`src/rtl/pe_array_ins_issue_pkg.sv`:
```
// Shared definitions for the PE array instruction issue stage.
package pe_array_ins_issue_pkg;

    localparam int DEF_PE_INS_WIDTH = 24;

    // The PE array treats an all-zero instruction word as a NOP.
    localparam logic [DEF_PE_INS_WIDTH-1:0] DEF_PE_NOP_INS = '0;

    typedef enum logic [1:0] {
        ST_IDLE  = 2'd0,
        ST_ISSUE = 2'd1,
        ST_HOLD  = 2'd2,
        ST_FLUSH = 2'd3
    } issue_state_t;

endpackage

```
`src/rtl/pe_array_ins_issue_fifo.sv`:
```
// Synchronous FIFO holding {predication, data selection, instruction} entries.
module pe_ins_fifo #(
    parameter  int WIDTH = 28,
    parameter  int DEPTH = 4,
    localparam int PTR_W = $clog2(DEPTH),
    localparam int CNT_W = PTR_W + 1
) (
    input  logic             clk,
    input  logic             reset,
    input  logic             push,
    input  logic             pop,
    input  logic             clear,
    input  logic [WIDTH-1:0] wr_data,
    output logic [WIDTH-1:0] rd_data,
    output logic [CNT_W-1:0] count,
    output logic             full,
    output logic             empty
);

    logic [WIDTH-1:0] mem_q [DEPTH];
    logic [PTR_W-1:0] wr_ptr_q, wr_ptr_d;
    logic [PTR_W-1:0] rd_ptr_q, rd_ptr_d;
    logic [CNT_W-1:0] count_q, count_d;
    logic             push_ok;
    logic             pop_ok;

    assign full    = (count_q == CNT_W'(DEPTH));
    assign empty   = (count_q == '0);
    assign count   = count_q;
    assign rd_data = mem_q[rd_ptr_q];
    assign push_ok = push && !full && !clear;
    assign pop_ok  = pop && !empty && !clear;

    // Pointer and occupancy update; pointers wrap naturally since DEPTH is a power of two.
    always_comb begin
        // NOTE: every always_comb output gets a default first so no latch is inferred.
        wr_ptr_d = wr_ptr_q;
        rd_ptr_d = rd_ptr_q;
        count_d  = count_q;
        if (clear) begin
            wr_ptr_d = '0;
            rd_ptr_d = '0;
            count_d  = '0;
        end else begin
            if (push_ok) wr_ptr_d = wr_ptr_q + PTR_W'(1);
            if (pop_ok)  rd_ptr_d = rd_ptr_q + PTR_W'(1);
            count_d = count_q + CNT_W'(push_ok) - CNT_W'(pop_ok);
        end
    end

    // Pointer and occupancy registers.
    always_ff @(posedge clk) begin
        // NOTE: sequential state uses non-blocking assignments so all flops update together.
        if (reset) begin
            wr_ptr_q <= '0;
            rd_ptr_q <= '0;
            count_q  <= '0;
        end else begin
            wr_ptr_q <= wr_ptr_d;
            rd_ptr_q <= rd_ptr_d;
            count_q  <= count_d;
        end
    end

    // Entry storage write port.
    always_ff @(posedge clk) begin
        // NOTE: storage is not reset; occupancy decides which entries are live, so stale data is never read.
        if (push_ok) mem_q[wr_ptr_q] <= wr_data;
    end

endmodule

```
`src/rtl/pe_array_ins_issue.sv`:
```
// Issue stage: buffers CP instructions and drives one instruction or NOP to the PE array IF every cycle.
module pe_array_ins_issue
    import pe_array_ins_issue_pkg::*;
#(
    parameter  int INS_WIDTH  = DEF_PE_INS_WIDTH,
    parameter  int FIFO_DEPTH = 4,
    parameter  int CNT_WIDTH  = 16,
    localparam int FCNT_W     = $clog2(FIFO_DEPTH) + 1,
    localparam int ENTRY_W    = INS_WIDTH + 4
) (
    input  logic                 iClk,
    input  logic                 iReset,
    input  logic                 iCP_Ins_Valid,
    output logic                 oCP_Ins_Ready,
    input  logic [INS_WIDTH-1:0] iCP_Instruction,
    input  logic [1:0]           iCP_Data_Selection,
    input  logic [1:0]           iCP_Predication,
    input  logic                 iStall,
    input  logic                 iFlush,
    output logic [INS_WIDTH-1:0] oIMEM_IF_Instruction,
    output logic [1:0]           oData_Selection,
    output logic [1:0]           oPredication,
    output logic                 oIssue_Valid,
    output logic [FCNT_W-1:0]    oFifo_Count,
    output logic [CNT_WIDTH-1:0] oIssue_Count
);

    issue_state_t         state_q, state_d;
    logic [INS_WIDTH-1:0] ins_q, ins_d;
    logic [1:0]           dsel_q, dsel_d;
    logic [1:0]           pred_q, pred_d;
    logic                 valid_q, valid_d;
    logic [CNT_WIDTH-1:0] issue_cnt_q, issue_cnt_d;

    logic [ENTRY_W-1:0]   fifo_rdata;
    logic [FCNT_W-1:0]    fifo_count;
    logic [FCNT_W-1:0]    count_next;
    logic                 fifo_full;
    logic                 fifo_empty;
    logic                 cp_ready;
    logic                 push;
    logic                 pop;

    // Ready comes from the registered count only; a same-cycle pop does not free a slot early.
    assign cp_ready = !fifo_full;
    assign push     = iCP_Ins_Valid && cp_ready && !iFlush;
    assign pop      = ((state_q == ST_ISSUE) || (state_q == ST_IDLE)) &&
                      !fifo_empty && !iStall && !iFlush;

    pe_ins_fifo #(
        .WIDTH (ENTRY_W),
        .DEPTH (FIFO_DEPTH)
    ) u_fifo (
        .clk     (iClk),
        .reset   (iReset),
        .push    (push),
        .pop     (pop),
        .clear   (iFlush),
        .wr_data ({iCP_Predication, iCP_Data_Selection, iCP_Instruction}),
        .rd_data (fifo_rdata),
        .count   (fifo_count),
        .full    (fifo_full),
        .empty   (fifo_empty)
    );

    // Occupancy after this edge, used by the FSM to see entries arriving or draining.
    always_comb begin
        count_next = fifo_count;
        if (iFlush) count_next = '0;
        else        count_next = fifo_count + FCNT_W'(push) - FCNT_W'(pop);
    end

    // Next-state logic; flush overrides everything.
    always_comb begin
        state_d = state_q;
        if (iFlush) begin
            state_d = ST_FLUSH;
        end else begin
            unique case (state_q)
                ST_IDLE: begin
                    if (iStall)               state_d = ST_HOLD;
                    else if (count_next != 0) state_d = ST_ISSUE;
                end
                ST_ISSUE: begin
                    if (iStall)               state_d = ST_HOLD;
                    else if (count_next == 0) state_d = ST_IDLE;
                end
                ST_HOLD: begin
                    if (!iStall) state_d = (count_next != 0) ? ST_ISSUE : ST_IDLE;
                end
                ST_FLUSH: begin
                    state_d = (count_next != 0) ? ST_ISSUE : ST_IDLE;
                end
                default: state_d = ST_IDLE;
            endcase
        end
    end

    // Output register contents: FIFO head on a pop, otherwise a NOP.
    always_comb begin
        ins_d       = INS_WIDTH'(DEF_PE_NOP_INS);
        dsel_d      = '0;
        pred_d      = '0;
        valid_d     = 1'b0;
        issue_cnt_d = issue_cnt_q;
        if (pop) begin
            ins_d       = fifo_rdata[INS_WIDTH-1:0];
            dsel_d      = fifo_rdata[INS_WIDTH+1:INS_WIDTH];
            pred_d      = fifo_rdata[INS_WIDTH+3:INS_WIDTH+2];
            valid_d     = 1'b1;
            issue_cnt_d = issue_cnt_q + CNT_WIDTH'(1);
        end
    end

    // State, output and issue counter registers.
    always_ff @(posedge iClk) begin
        if (iReset) begin
            state_q     <= ST_IDLE;
            ins_q       <= '0;
            dsel_q      <= '0;
            pred_q      <= '0;
            valid_q     <= 1'b0;
            issue_cnt_q <= '0;
        end else begin
            state_q     <= state_d;
            ins_q       <= ins_d;
            dsel_q      <= dsel_d;
            pred_q      <= pred_d;
            valid_q     <= valid_d;
            issue_cnt_q <= issue_cnt_d;
        end
    end

    assign oCP_Ins_Ready        = cp_ready;
    assign oIMEM_IF_Instruction = ins_q;
    assign oData_Selection      = dsel_q;
    assign oPredication         = pred_q;
    assign oIssue_Valid         = valid_q;
    assign oFifo_Count          = fifo_count;
    assign oIssue_Count         = issue_cnt_q;

endmodule

```
`config.mk`:
```
export PLATFORM = ihp-sg13g2
export DESIGN_NAME = pe_array_ins_issue
export DESIGN_NICKNAME = d
export VERILOG_FILES = /design/src/rtl/pe_array_ins_issue_pkg.sv /design/src/rtl/pe_array_ins_issue_fifo.sv /design/src/rtl/pe_array_ins_issue.sv
export SDC_FILE = /design/constraint.sdc
export NUM_CORES = 1
export LEC_CHECK = 0
export ABC_AREA = 1
export BUFFER_PORTS_ARGS = -buffer_cell sg13g2_buf_2
export CAP_MARGIN = 20
export CORE_MARGIN = 22
export CORE_UTILIZATION = 55
export DETAILED_ROUTE_END_ITERATION = 10
export PLACE_DENSITY_LB_ADDON = 0.2
export SLEW_MARGIN = 40
export SYNTH_ARGS = -nofsm -noshare
export SYNTH_HDL_FRONTEND = slang
export SYNTH_SLANG_ARGS = --single-unit
```
`constraint.sdc`:
```
create_clock -name iClk -period 3.4 [get_ports iClk]
set_input_delay 0.68 -clock iClk [delete_from_list [all_inputs] [get_ports iClk]]
set_output_delay 0.68 -clock iClk [all_outputs]
set_load 0.1 [all_outputs]
```
After elaboration in Yosys (flattened, before gate mapping)
Memory sizes are Yosys's and may differ from the RTL's. A register that Yosys moved wholly into a read port is not among the register bits. Index checks and enable logic that the tools add are counted.

Bits in writable memories: 112. Memories: 1. Bits of input ports: 33. Output and inout bits: 49. Logic and storage cells: 55. Register bits: 26.

Memory list: u_fifo.mem_q (words 4, width 28, read ports 1, clocked after Yosys merged registers in 1, write ports 1, RTL line pe_array_ins_issue_fifo.sv:20) `logic [WIDTH-1:0] mem_q [DEPTH];`.

Eq/ne operators: 7. Add/subtract/negate cells: 7. Bitwise gates (word level): 1. Reduce and logical (&&, ||, !) cells: 21. Muxes and demuxes: 12.

Operators with widths (number): $add 16x1->16 const B (1); $mux 2 (6); $logic_and 1x1->1 (9); $ne 4x3->1 const B (2); $pmux 2 s4 (1); $add 3x1->3 (2); $logic_not 3->1 (2); $sub 3x1->3 (2); $add 2x1->2 const B (2); $eq 2x2->1 const B (2); $logic_not 1->1 (4); $mux 1 (4); $reduce_or 2->1 (2); $eq 3x3->1 const B (1); $mux 3 (1); $ne 3x3->1 const B (1); $reduce_and 3->1 (1); $reduce_bool 3->1 (1); $eq 2x1->1 const B (1); $logic_not 2->1 (1); $logic_or 1x1->1 (1); $not 1->1 (1).

Logic depth before layout (Yosys ltp)
Gate-level depths: netlist (run 1).

Depth after elaboration: 12. Depth in mapped cells: 14. Mapped depth without buffers: 13.

By module
From an unflattened synthesis (run 1), not the netlist that was laid out.

Cell total of the unflattened synthesis: 795. Area total of the unflattened synthesis: 13470.9 µm².

Modules (own cells, without submodules): pe_ins_fifo (sequential area each 5927.6 µm², times used 1, cells each 611, area an instance 10028.9 µm²); pe_array_ins_issue (sequential area each 2302.5 µm², times used 1, cells each 184, area an instance 3441.9 µm²).

Worst setup path before layout (run 1)
Ideal clock, no wire load.

Path type: reg2reg. From: register u_fifo.count_q[2], in the netlist u_fifo.count[2]. To: memory u_fifo.mem_q[1][16]. Arrival: 2219 ps. Clock period less this slack: 2349 ps. Slack: 1051 ps. Required time: 3270 ps. Buffers on the path: 3. Cell stages (with the launch flop): 10. Library setup time: 130 ps. Path through: dfrbpq_1 nand3_1 nand2_1 inv_1 nand3_1 buf_1 buf_1 buf_1 nand2_1 o21ai_1.

Cells in the longest elaborated chain, start to end: 8.

Ends and longest elaborated chain: start: declaration (RTL line pe_array_ins_issue_fifo.sv:23) `logic [CNT_W-1:0] count_q, count_d;`; start signal: assignment (RTL line pe_array_ins_issue_fifo.sv:61) `count_q <= count_d;`; $eq 3x3->1 (*) (RTL line pe_array_ins_issue_fifo.sv:27) `assign full = (count_q == CNT_W'(DEPTH));`; $logic_not 1->1 (*) (RTL line pe_array_ins_issue.sv:45) `assign cp_ready = !fifo_full;`; via oCP_Ins_Ready (RTL line pe_array_ins_issue.sv:14) `output logic oCP_Ins_Ready,`; $logic_and 1x1->1 (2 in a row) (RTL line pe_array_ins_issue.sv:46) `assign push = iCP_Ins_Valid && cp_ready && !iFlush;`; $logic_and 1x1->1 (*) (2 in a row) (RTL line pe_array_ins_issue_fifo.sv:31) `assign push_ok = push && !full && !clear;`; $mux 1 (*) (RTL line pe_array_ins_issue_fifo.sv:68) `if (push_ok) mem_q[wr_ptr_q] <= wr_data;`; $mux 1 (not written as such) (*) (RTL line pe_array_ins_issue_fifo.sv:68); end: declaration (RTL line pe_array_ins_issue_fifo.sv:20).

Mark *: on every way through the listed nets, which the timed path passes. The rest lies on a longest branch.

Worst setup path after layout (run 1)
From: input port iFlush. To: register issue_cnt_q[15], in the netlist oIssue_Count[15].

Cells in the longest elaborated chain, start to end: 2.

Ends and longest elaborated chain: start: declaration (RTL line pe_array_ins_issue.sv:19) `input logic iFlush,`; $logic_not 1->1 (RTL line pe_array_ins_issue.sv:48) `!fifo_empty && !iStall && !iFlush;`; $logic_and 1x1->1 (RTL line pe_array_ins_issue.sv:48); end signal: assignment (RTL line pe_array_ins_issue.sv:130) `issue_cnt_q <= issue_cnt_d;`; end: declaration (RTL line pe_array_ins_issue.sv:33) `logic [CNT_WIDTH-1:0] issue_cnt_q, issue_cnt_d;`.

No other way between the ends. A chain may end at the register's enable or synchronous reset.

==> results by group, run 1 <==
Placed design
  • I/O Buffers: between 80 and 90
  • HPWL Detailed: 16,500 µm
  • Placer Congestion: between 0.5 and 0.6
  • Placed insts: approximately 1,000
  • Placed instance area: 15,200 µm²
  • Pre-CTS setup slack: roughly 1200 ps

Clock tree
  • Sink Count: 166
  • Latest clock arrival within the worst-skew pair: about 370 ps
  • Clock Path Buffers: 3
  • Root Buffer: buf_8
  • # resized after CTS: 0
  • Post-CTS setup buffers: 0
  • CTS tree: built
  • Hold_buf cts: 0
  • Clock slew at reported path FFs: about 30 ps
  • H-tree depth: 5
  • CTS buffer count: 49

Drt
  • WL per Instance: between 20 and 25 µm
  • Post-route DRC violation count: 0
  • WL final: 22,000 µm
  • DRT iter0 DRCs: roughly 180
  • Routed via count: 5,566
  • Post-route ant nets: 0
  • Vias/cell: 5.13
  • Pre-Repair DR Iteration Count: 4

Worst setup path
  • FF-to-FF Start: u_fifo.count[1]
  • R2R Setup Slk: roughly 1700 ps
  • Worst setup path start: iFlush
  • R2r worst-path depth: 9
  • CP required: roughly 3700 ps
  • CP startpoint kind: primary input
  • CP Max Fanout: 7
  • Critical Path End Type: flip-flop
  • Worst endpoint data arrival time: between 2000 and 2500 ps
  • Worst Setup EP: oIssue_Count[15]
  • WS Path Type: primary input to flip-flop
  • Reg2reg end: u_fifo.mem_q[1][22]

Final layout
  • Post-Layout Inst Area: roughly 17,000 µm²
  • Commonest cells after routing, fill and taps aside: dfrbpq_1, tiehi, o21ai_1, nand2_1, inv_1
  • Share of cells above drive strength 1: approximately 13%
  • Area growth, synth to finish: 26.9%
  • Non-Filler Instances: 1,084
  • Nets: 1,113
  • Ant. Diodes: 0

Global route
  • Initial antenna violation count: 0
  • Vias in the first global route: approximately 5,700
  • Global-route total usage across every layer: around 7.6%
  • Largest net degree at the start of global routing: 17
  • First-pass GRT wire length: ~35,000 µm
  • Gr ovfl total: 0

Timing
  • Min Tclk post-route: 1810 ps
  • Setup violators final: 0
  • Final Slew Violations: 0
  • Layout Skew: between 4 and 5 ps
  • Pins over their fanout limit: 1
  • Max Freq: approximately 550 MHz
  • Final period util: a little over half
  • Fin. Hold Viols: 0
  • Slew @ Worst Pin: 338 ps
  • Total negative slack: 0 ps
  • Post-route setup slack: 1590 ps
  • Relative slew slack: between 80% and 90%
  • RSZ-0062 raised after global routing: false

Logic synthesis
  • Post-Syn Area: approximately 13,000 µm²
  • Yosys reg bits: approximately 170
  • Syn Area/Cell: 17.1 µm²
  • Seq/Total Area, Yosys: 61.6%
  • Yosys cell types: 22
  • Post-Synthesis Cells: 770
  • YS warnings: 1

Floorplan
  • Die area: approximately 40,000 µm²
  • # Taps: 0
  • CORE AREA: between 20,000 and 25,000 µm²
  • Core Rows: 40
  • Die height: about 200 µm
  • I/O pin total: between 80 and 90
  • Initial Utilization: 56.5%
  • Die Wd: approximately 200 µm

Min path
  • Worst min path class: flip-flop to flip-flop

Status
  • Violated checks: fanout limit
  • Status: complete, but fails checks

Power
  • Leakage: roughly 520 nW
  • Max IR drop VDD: between 0.004 and 0.005 V
  • Pwr Density: a little over 300 nW/µm²

Flow run
  • Max Cap Violations: 0
[cell families after synthesis]
family / synth area share [%]
compound gates: 14.1
xor+xnor: 0.330
buf+inv: 6.07
flops: 61.6
mux: 3.85
other cells: 0.0550
simple gates: 14.0
[cell usage after synthesis, drive strengths merged]
cell	count	area, µm²
mux2	28	508
inv	83	452
nor2b	4	39.9
nand2b	3	27.2
buf	46	350
nand2	132	962
tiehi	1	7.26
o21ai	142	1290
and2	3	27.2
xnor2	1	14.5
a21oi	63	572
nand4	4	43.5
dfrbpq	166	8130
nor2	58	428
nand3	11	99.8
xor2	2	29.0
nor3	23	223
[how the worst min path moves through the flow]
stage,slack (ps),endpoint,from,cells after the start
2_1_floorplan,270,u_fifo.mem_q[0][0],u_fifo.mem_q[0][0],2
3_3_place_gp,280,u_fifo.mem_q[1][22],u_fifo.mem_q[1][22],2
3_5_place_dp,280,u_fifo.mem_q[1][2],u_fifo.mem_q[1][2],2
4_1_cts,290,u_fifo.mem_q[1][25],u_fifo.mem_q[1][25],2
5_1_grt,300,u_fifo.mem_q[0][3],u_fifo.mem_q[0][3],2
6_report,280,u_fifo.mem_q[3][3],u_fifo.mem_q[3][3],2
[where the power goes]
part           switching [mW]  internal (mW)
logic                   0.121         0.0852
registers              0.0481           2.83
clock network           0.627           1.40
[flip-flops by register name (all words and copies together) (netlist names)]
name                  cells
oData_Selection           2
oIMEM_IF_Instruction     24
oIssue_Count             16
oIssue_Valid              1
oPredication              2
state_q                   2
u_fifo.count              3
u_fifo.mem_q            112
u_fifo.rd_ptr_q           2
u_fifo.wr_ptr_q           2
[cell type report]
class,count,area (µm²)
multi-input combinational,474,4260
fill,1048,6620
tie,166,1200
clock inverter,6,32.7
inverter,83,452
timing repair buffer,140,1160
clock buffer,49,1500
sequential,166,8130
[worst max-delay path, cell delays in order]
cell and delay, ps:
buf_2 90, nor2_2 70, nand2_2 60, nor2_2 120, nand4_1 190, nor3_2 170, nand4_1 220, nor3_2 180
nand3_1 130, nand2b_1 60, nor2b_2 90
[stage by stage]
stage / utilization (%) / power (mW) / hold slack [ps]
final: 71.7 / 5.11 / 285
after global routing: 71.7 / 5.26 / 299
after CTS: 71.7 / 5.13 / 289
after detailed placement: 65.1 / 3.10 / 281
after global placement: 65.1 / 3.09 / 277
after floorplan: - / 3.04 / 268
[layer usage]
layer | wire (µm) | vias up | share of wire, % | track usage (%)
Metal2 | 11800 | 2370 | 54 | 19.3
Metal1 | - | 3100 | - | -
Metal3 | 9630 | 96 | 44 | 12.0
Metal5 | 0 | - | 0 | 0
Metal4 | 585 | 0 | 2.7 | 0
(Power assumes the default switching activity.)
==> inputs of run 2 (changes only) <==
==> constraint.sdc (replaced) <==
create_clock -name iClk -period 1.79 [get_ports iClk]
set_input_delay 0.358 -clock iClk [delete_from_list [all_inputs] [get_ports iClk]]
set_output_delay 0.358 -clock iClk [all_outputs]
set_load 0.1 [all_outputs]
==> results by group, run 2 (same netlist as run 1, synthesis figures left out) <==
Status
  • Status: complete, but fails checks
  • Violated checks: fanout limit

Final layout
  • Non-Filler Instances: 1,093 (+0.83%)
  • Commonest cells after routing, fill and taps aside: tiehi, dfrbpq_1, o21ai_1, inv_1, buf_2
  • Final Util: 73.6% (+1.9 points)
  • Max reg flops: 112 (unchanged)
  • Nets: 1,121 (+0.72%)
  • Share of cells above drive strength 1: 21.8% (+9.1 points)
  • Storage cell area: 8140 µm² (+0.11%)
  • Reg with most FFs: u_fifo.mem_q
  • Fillers: 1,057 (+0.86%)
  • Ant. Diodes: 0 (unchanged)
  • Multi-input logic area: 4570 µm² (+7.2%)
  • Area growth, synth to finish: 30.3%
  • Commonest non-fill, non-tap cell in the layout: tiehi

Timing
  • Pins over their fanout limit: 1 (unchanged)
  • Final Slew Violations: 0 (unchanged)
  • Max Freq: around 620 MHz
  • Total negative slack: 0 ps (unchanged)
  • Fin. Hold Viols: 0 (unchanged)
  • Relative slew slack: 90.4% (+3.9 points)
  • Final period util: about nine tenths
  • Setup violators final: 0 (unchanged)
  • RSZ-0062 raised after global routing: false
  • Post-route setup slack: 183 ps (-1410 ps)
  • Slew @ Worst Pin: 240 ps (-98.0 ps)
  • Min Tclk post-route: 1610 ps
  • Layout Skew: 5.17 ps (+1.08 ps)

Power
  • Pwr Density: 568 nW/µm² (+86%)
  • Max IR drop VDD: 0.0109 V (+140%)
  • Leakage: 491 nW (-5.4%)
  • Overall power: 9.78 mW (+91%)

Clock tree
  • Post-CTS setup buffers: 0 (unchanged)
  • Sink Count: 166 (unchanged)
  • CTS tree: built
  • Clock slew at reported path FFs: 30 ps (about the same)
  • H-tree depth: 5 (unchanged)
  • Clock Path Buffers: 3 (unchanged)
  • # resized after CTS: 0 (unchanged)
  • CTS buffer count: 49 (unchanged)
  • Root Buffer: buf_8
  • Latest clock arrival within the worst-skew pair: 370 ps (about the same)
  • Hold_buf cts: 0 (unchanged)

Drt
  • Pre-Repair DR Iteration Count: 4 (unchanged)
  • WL Metal2: 13,200 µm (+12%)
  • Uppermost layer routed: Metal4
  • Routed wl Metal4: 267 µm (-54%)
  • WL per Instance: 21.1 µm (+3.9%)
  • Routed via count: 5,713 (+2.6%)
  • Post-route DRC violation count: 0 (unchanged)
  • Metal3 Wirelength: 9610 µm (-0.20%)
  • WL final: 23,100 µm (+4.8%)
  • DRT iter0 DRCs: 263 (+48%)
  • Vias/cell: 5.23 (+1.8%)
  • Post-route ant nets: 0 (unchanged)

Floorplan
  • Die Wd: 199 µm (unchanged)
  • # Taps: 0 (unchanged)
  • Die height: 199 µm (unchanged)
  • Die area: 39,600 µm² (unchanged)
  • Initial Utilization: 56.5% (unchanged)
  • Core Rows: 40 (unchanged)
  • I/O pin total: 82 (unchanged)
  • CORE AREA: 23,400 µm² (unchanged)

Worst setup path
  • Worst Setup EP: oIssue_Count[15]
  • Worst endpoint data arrival time: 1860 ps (-200 ps)
  • Critical Path End Type: flip-flop
  • FF-to-FF Start: oIssue_Count[0]
  • Worst setup path start: oIssue_Count[0]
  • WS Path Type: flip-flop to flip-flop
  • R2r worst-path depth: 9 (unchanged)
  • R2R Setup Slk: 180 ps (-1520 ps)
  • CP required: 2040 ps (-1610 ps)
  • Reg2reg end: oIssue_Count[15]
  • CP Max Fanout: 5 (-2)
  • CP startpoint kind: flip-flop

Global route
  • Largest net degree at the start of global routing: 17 (unchanged)
  • Global-route total usage across every layer: 8.00% (+0.39 points)
  • First-pass GRT wire length: 37,000 µm (+5.8%)
  • Gr ovfl total: 0 (unchanged)
  • Vias in the first global route: 5,896 (+3.7%)
  • Initial antenna violation count: 0 (unchanged)

Placed design
  • HPWL Detailed: 17,300 µm (+5.0%)
  • Pre-CTS setup slack: 27.1 ps (-1210 ps)
  • Placer Congestion: 0.517 (+0.92%)
  • I/O Buffers: 81 (unchanged)
  • Placed insts: 1,037 (+0.78%)

Min path
  • Worst min path class: primary input to flip-flop

Flow run
  • Max Cap Violations: 0 (unchanged)
-- run 2: cell types whose count changed in the layout (fill, tap and decap cells not counted), sizes merged --
cell  previous run  this run
buf            189       198
-- run 2: how the worst min path moves through the flow --
stage / from / end / slack, ps / cells after the start
after floorplan: u_fifo.mem_q[1][16] / u_fifo.mem_q[1][16] / 270 / 2
after global placement: u_fifo.mem_q[3][8] / u_fifo.mem_q[3][8] / 280 / 2
after detailed placement: u_fifo.mem_q[1][25] / u_fifo.mem_q[1][25] / 280 / 2
after CTS: iReset / oIssue_Valid / 160 / 2
after global routing: iReset / oIssue_Valid / 160 / 2
final: iReset / oIssue_Valid / 170 / 2
-- run 2: power by group --
group | internal, mW | switching [mW]
Sequential | 5.38 | 0.107
Combinational | 0.187 | 0.234
Clock | 2.66 | 1.21
Total | 8.23 | 1.55
-- run 2: worst max-delay path: stages, from the launching register on --
cell,delay [ps]
dfrbpq_2,190
nand2_1,80
nor3_1,170
nand4_1,260
nor3_2,120
nand4_1,190
nor3_2,180
nand3_1,130
nand2b_1,60
nor2b_2,100
-- run 2: layout make-up --
type / count / area share, %
clock buffers: 50 / 8.78
clock inverters: 6 / 0.190
inverters: 83 / 2.64
multi-input cells: 474 / 26.6
flip-flops and latches: 166 / 47.3
tie cells: 166 / 7.00
repair buffers: 148 / 7.51
-- run 2: per-layer routing --
layer   global-route usage [%]  vias up
Metal5                       0        -
Metal4                       0        0
Metal3                    11.9       64
Metal2                    21.2     2526
Metal1                       -     3123
-- run 2: through the flow --
stage / hold slack [ps] / cell area (µm²)
after floorplan: 266 / 15400
after global placement: 277 / 15700
after detailed placement: 281 / 15700
after CTS: 162 / 17200
after global routing: 156 / 17200
final: 170 / 17200
==> inputs of run 3 (changes only) <==
==> constraint.sdc (replaced) <==
create_clock -name iClk -period 1.61 [get_ports iClk]
set_input_delay 0.322 -clock iClk [delete_from_list [all_inputs] [get_ports iClk]]
set_output_delay 0.322 -clock iClk [all_outputs]
set_load 0.1 [all_outputs]
==> results by group, run 3 (same netlist as run 1, synthesis figures left out) <==
Status
  • Status: complete, but fails checks
  • Violated checks: fanout limit

Clock tree
  • Post-CTS setup buffers: 0 (unchanged)
  • Latest clock arrival within the worst-skew pair: 370 ps (about the same)
  • Sink Count: 166 (unchanged)
  • Hold_buf cts: 0 (unchanged)
  • Clock slew at reported path FFs: 30 ps (about the same)
  • H-tree depth: 5 (unchanged)
  • CTS tree: built
  • Clock Path Buffers: 3 (unchanged)
  • # resized after CTS: 0 (unchanged)
  • Root Buffer: buf_8
  • CTS buffer count: 49 (unchanged)

Final layout
  • Storage cell area: 8140 µm² (about the same)
  • Multi-input logic area: 4640 µm² (+1.6%)
  • Area growth, synth to finish: 31.9%
  • Nets: 1,141 (+1.8%)
  • Reg with most FFs: u_fifo.mem_q
  • Share of cells above drive strength 1: 23.5% (+1.7 points)
  • Non-Filler Instances: 1,113 (+1.8%)
  • Commonest non-fill, non-tap cell in the layout: tiehi
  • Max reg flops: 112 (unchanged)
  • Post-Layout Inst Area: 17,400 µm² (+1.2%)
  • Fillers: 1,046 (-1.0%)
  • Commonest cells after routing, fill and taps aside: tiehi, dfrbpq_1, o21ai_1, nand2_2, buf_2
  • Final Util: 74.5% (+0.87 points)
  • Ant. Diodes: 0 (unchanged)

Min path
  • Worst min path class: primary input to flip-flop

Timing
  • RSZ-0062 raised after global routing: false
  • Pins over their fanout limit: 1 (unchanged)
  • Final Slew Violations: 0 (unchanged)
  • Slew @ Worst Pin: 239 ps (-0.672 ps)
  • Total negative slack: 0 ps (unchanged)
  • Min Tclk post-route: 1460 ps (-151 ps)
  • Post-route setup slack: 154 ps (-29.3 ps)
  • Final period util: 90.5% (+0.67 points)
  • Fin. Hold Viols: 0 (unchanged)
  • Layout Skew: 5.76 ps (+0.588 ps)
  • Setup violators final: 0 (unchanged)
  • Relative slew slack: 90.5% (about the same)
  • Fin Hold WS: 153 ps (-17.6 ps)
  • Max Freq: 687 MHz (+10%)

Placed design
  • Placed insts: 1,057 (+1.9%)
  • Placed instance area: 15,900 µm² (+1.3%)
  • Pre-CTS setup slack: -20.3 ps (-47.3 ps)
  • I/O Buffers: 81 (unchanged)
  • Placer Congestion: 0.507 (-2.0%)
  • HPWL Detailed: 17,100 µm (-1.5%)

Floorplan
  • CORE AREA: 23,400 µm² (unchanged)
  • Die Wd: 199 µm (unchanged)
  • Core Rows: 40 (unchanged)
  • Initial Utilization: 56.5% (unchanged)
  • Die height: 199 µm (unchanged)
  • I/O pin total: 82 (unchanged)
  • # Taps: 0 (unchanged)
  • Die area: 39,600 µm² (unchanged)

Global route
  • Largest net degree at the start of global routing: 17 (unchanged)
  • Vias in the first global route: 5,865 (-0.53%)
  • Initial antenna violation count: 0 (unchanged)
  • Global-route total usage across every layer: 7.93% (-0.074 points)
  • First-pass GRT wire length: 36,700 µm (-0.84%)
  • Gr ovfl total: 0 (unchanged)

Worst setup path
  • Critical Path End Type: flip-flop
  • CP required: 1860 ps (-180 ps)
  • CP Max Fanout: 4 (-1)
  • Worst endpoint data arrival time: 1700 ps (-160 ps)
  • CP startpoint kind: flip-flop
  • WS Path Type: flip-flop to flip-flop

Drt
  • WL final: 23,100 µm (about the same)
  • Post-route DRC violation count: 0 (unchanged)
  • Pre-Repair DR Iteration Count: 4 (unchanged)
  • Routed via count: 5,694 (-0.33%)
  • Post-route ant nets: 0 (unchanged)
  • WL per Instance: 20.7 µm (-1.9%)
  • DRT iter0 DRCs: 173 (-34%)
  • Vias/cell: 5.12 (-2.1%)

Power
  • Leakage: 480 nW (-2.1%)
  • Overall power: 10.9 mW (+11%)
  • Pwr Density: 625 nW/µm² (+10%)
  • Max IR drop VDD: 0.00595 V (-46%)

Flow run
  • Max Cap Violations: 0 (unchanged)
run 3: cell types whose count changed in the layout (fill, tap and decap cells not counted):
cell      change
dfrbpq_2      +2
nor3_1        -1
nand2_2      +18
buf_4         -4
buf_1        +18
nand2_1      -18
dfrbpq_1      -2
nor3_2        +1
buf_2         +6
run 3: final timing paths:
check,startpoint,to,slack (ps),cells past startpoint
setup / recovery,oIssue_Count[0],oIssue_Count[15],150,9
hold reg to reg,u_fifo.mem_q[3][2],u_fifo.mem_q[3][2],290,2
setup reg to reg,oIssue_Count[0],oIssue_Count[15],150,9
hold / removal,iReset,oIssue_Count[13],150,2
run 3: cell type report:
class / count / area share (%)
clock buffers: 50 / 8.68
clock inverters: 6 / 0.188
flip-flops and latches: 166 / 46.8
inverters: 83 / 2.61
repair buffers: 168 / 8.15
tie cells: 166 / 6.92
multi-input cells: 474 / 26.7
run 3: metal layers:
layer	track usage (%)	part of all wire, %	wire length (µm)
Metal3	11.6	40	9320
Metal5	0	0	0
Metal4	0	1.4	325
Metal2	21.2	58	13400
run 3: worst max-delay path, stage by stage, from the launching register on:
cell	delay, ps
dfrbpq_2	190
nand2_1	100
nor3_2	110
nand4_1	170
nor3_2	130
nand4_1	170
nor3_2	180
nand3_1	120
nand2b_1	60
nor2b_2	100
run 3: where the power goes:
part	internal (mW)	switching, mW
Sequential	5.98	0.127
Clock	2.96	1.32
Combinational	0.215	0.272
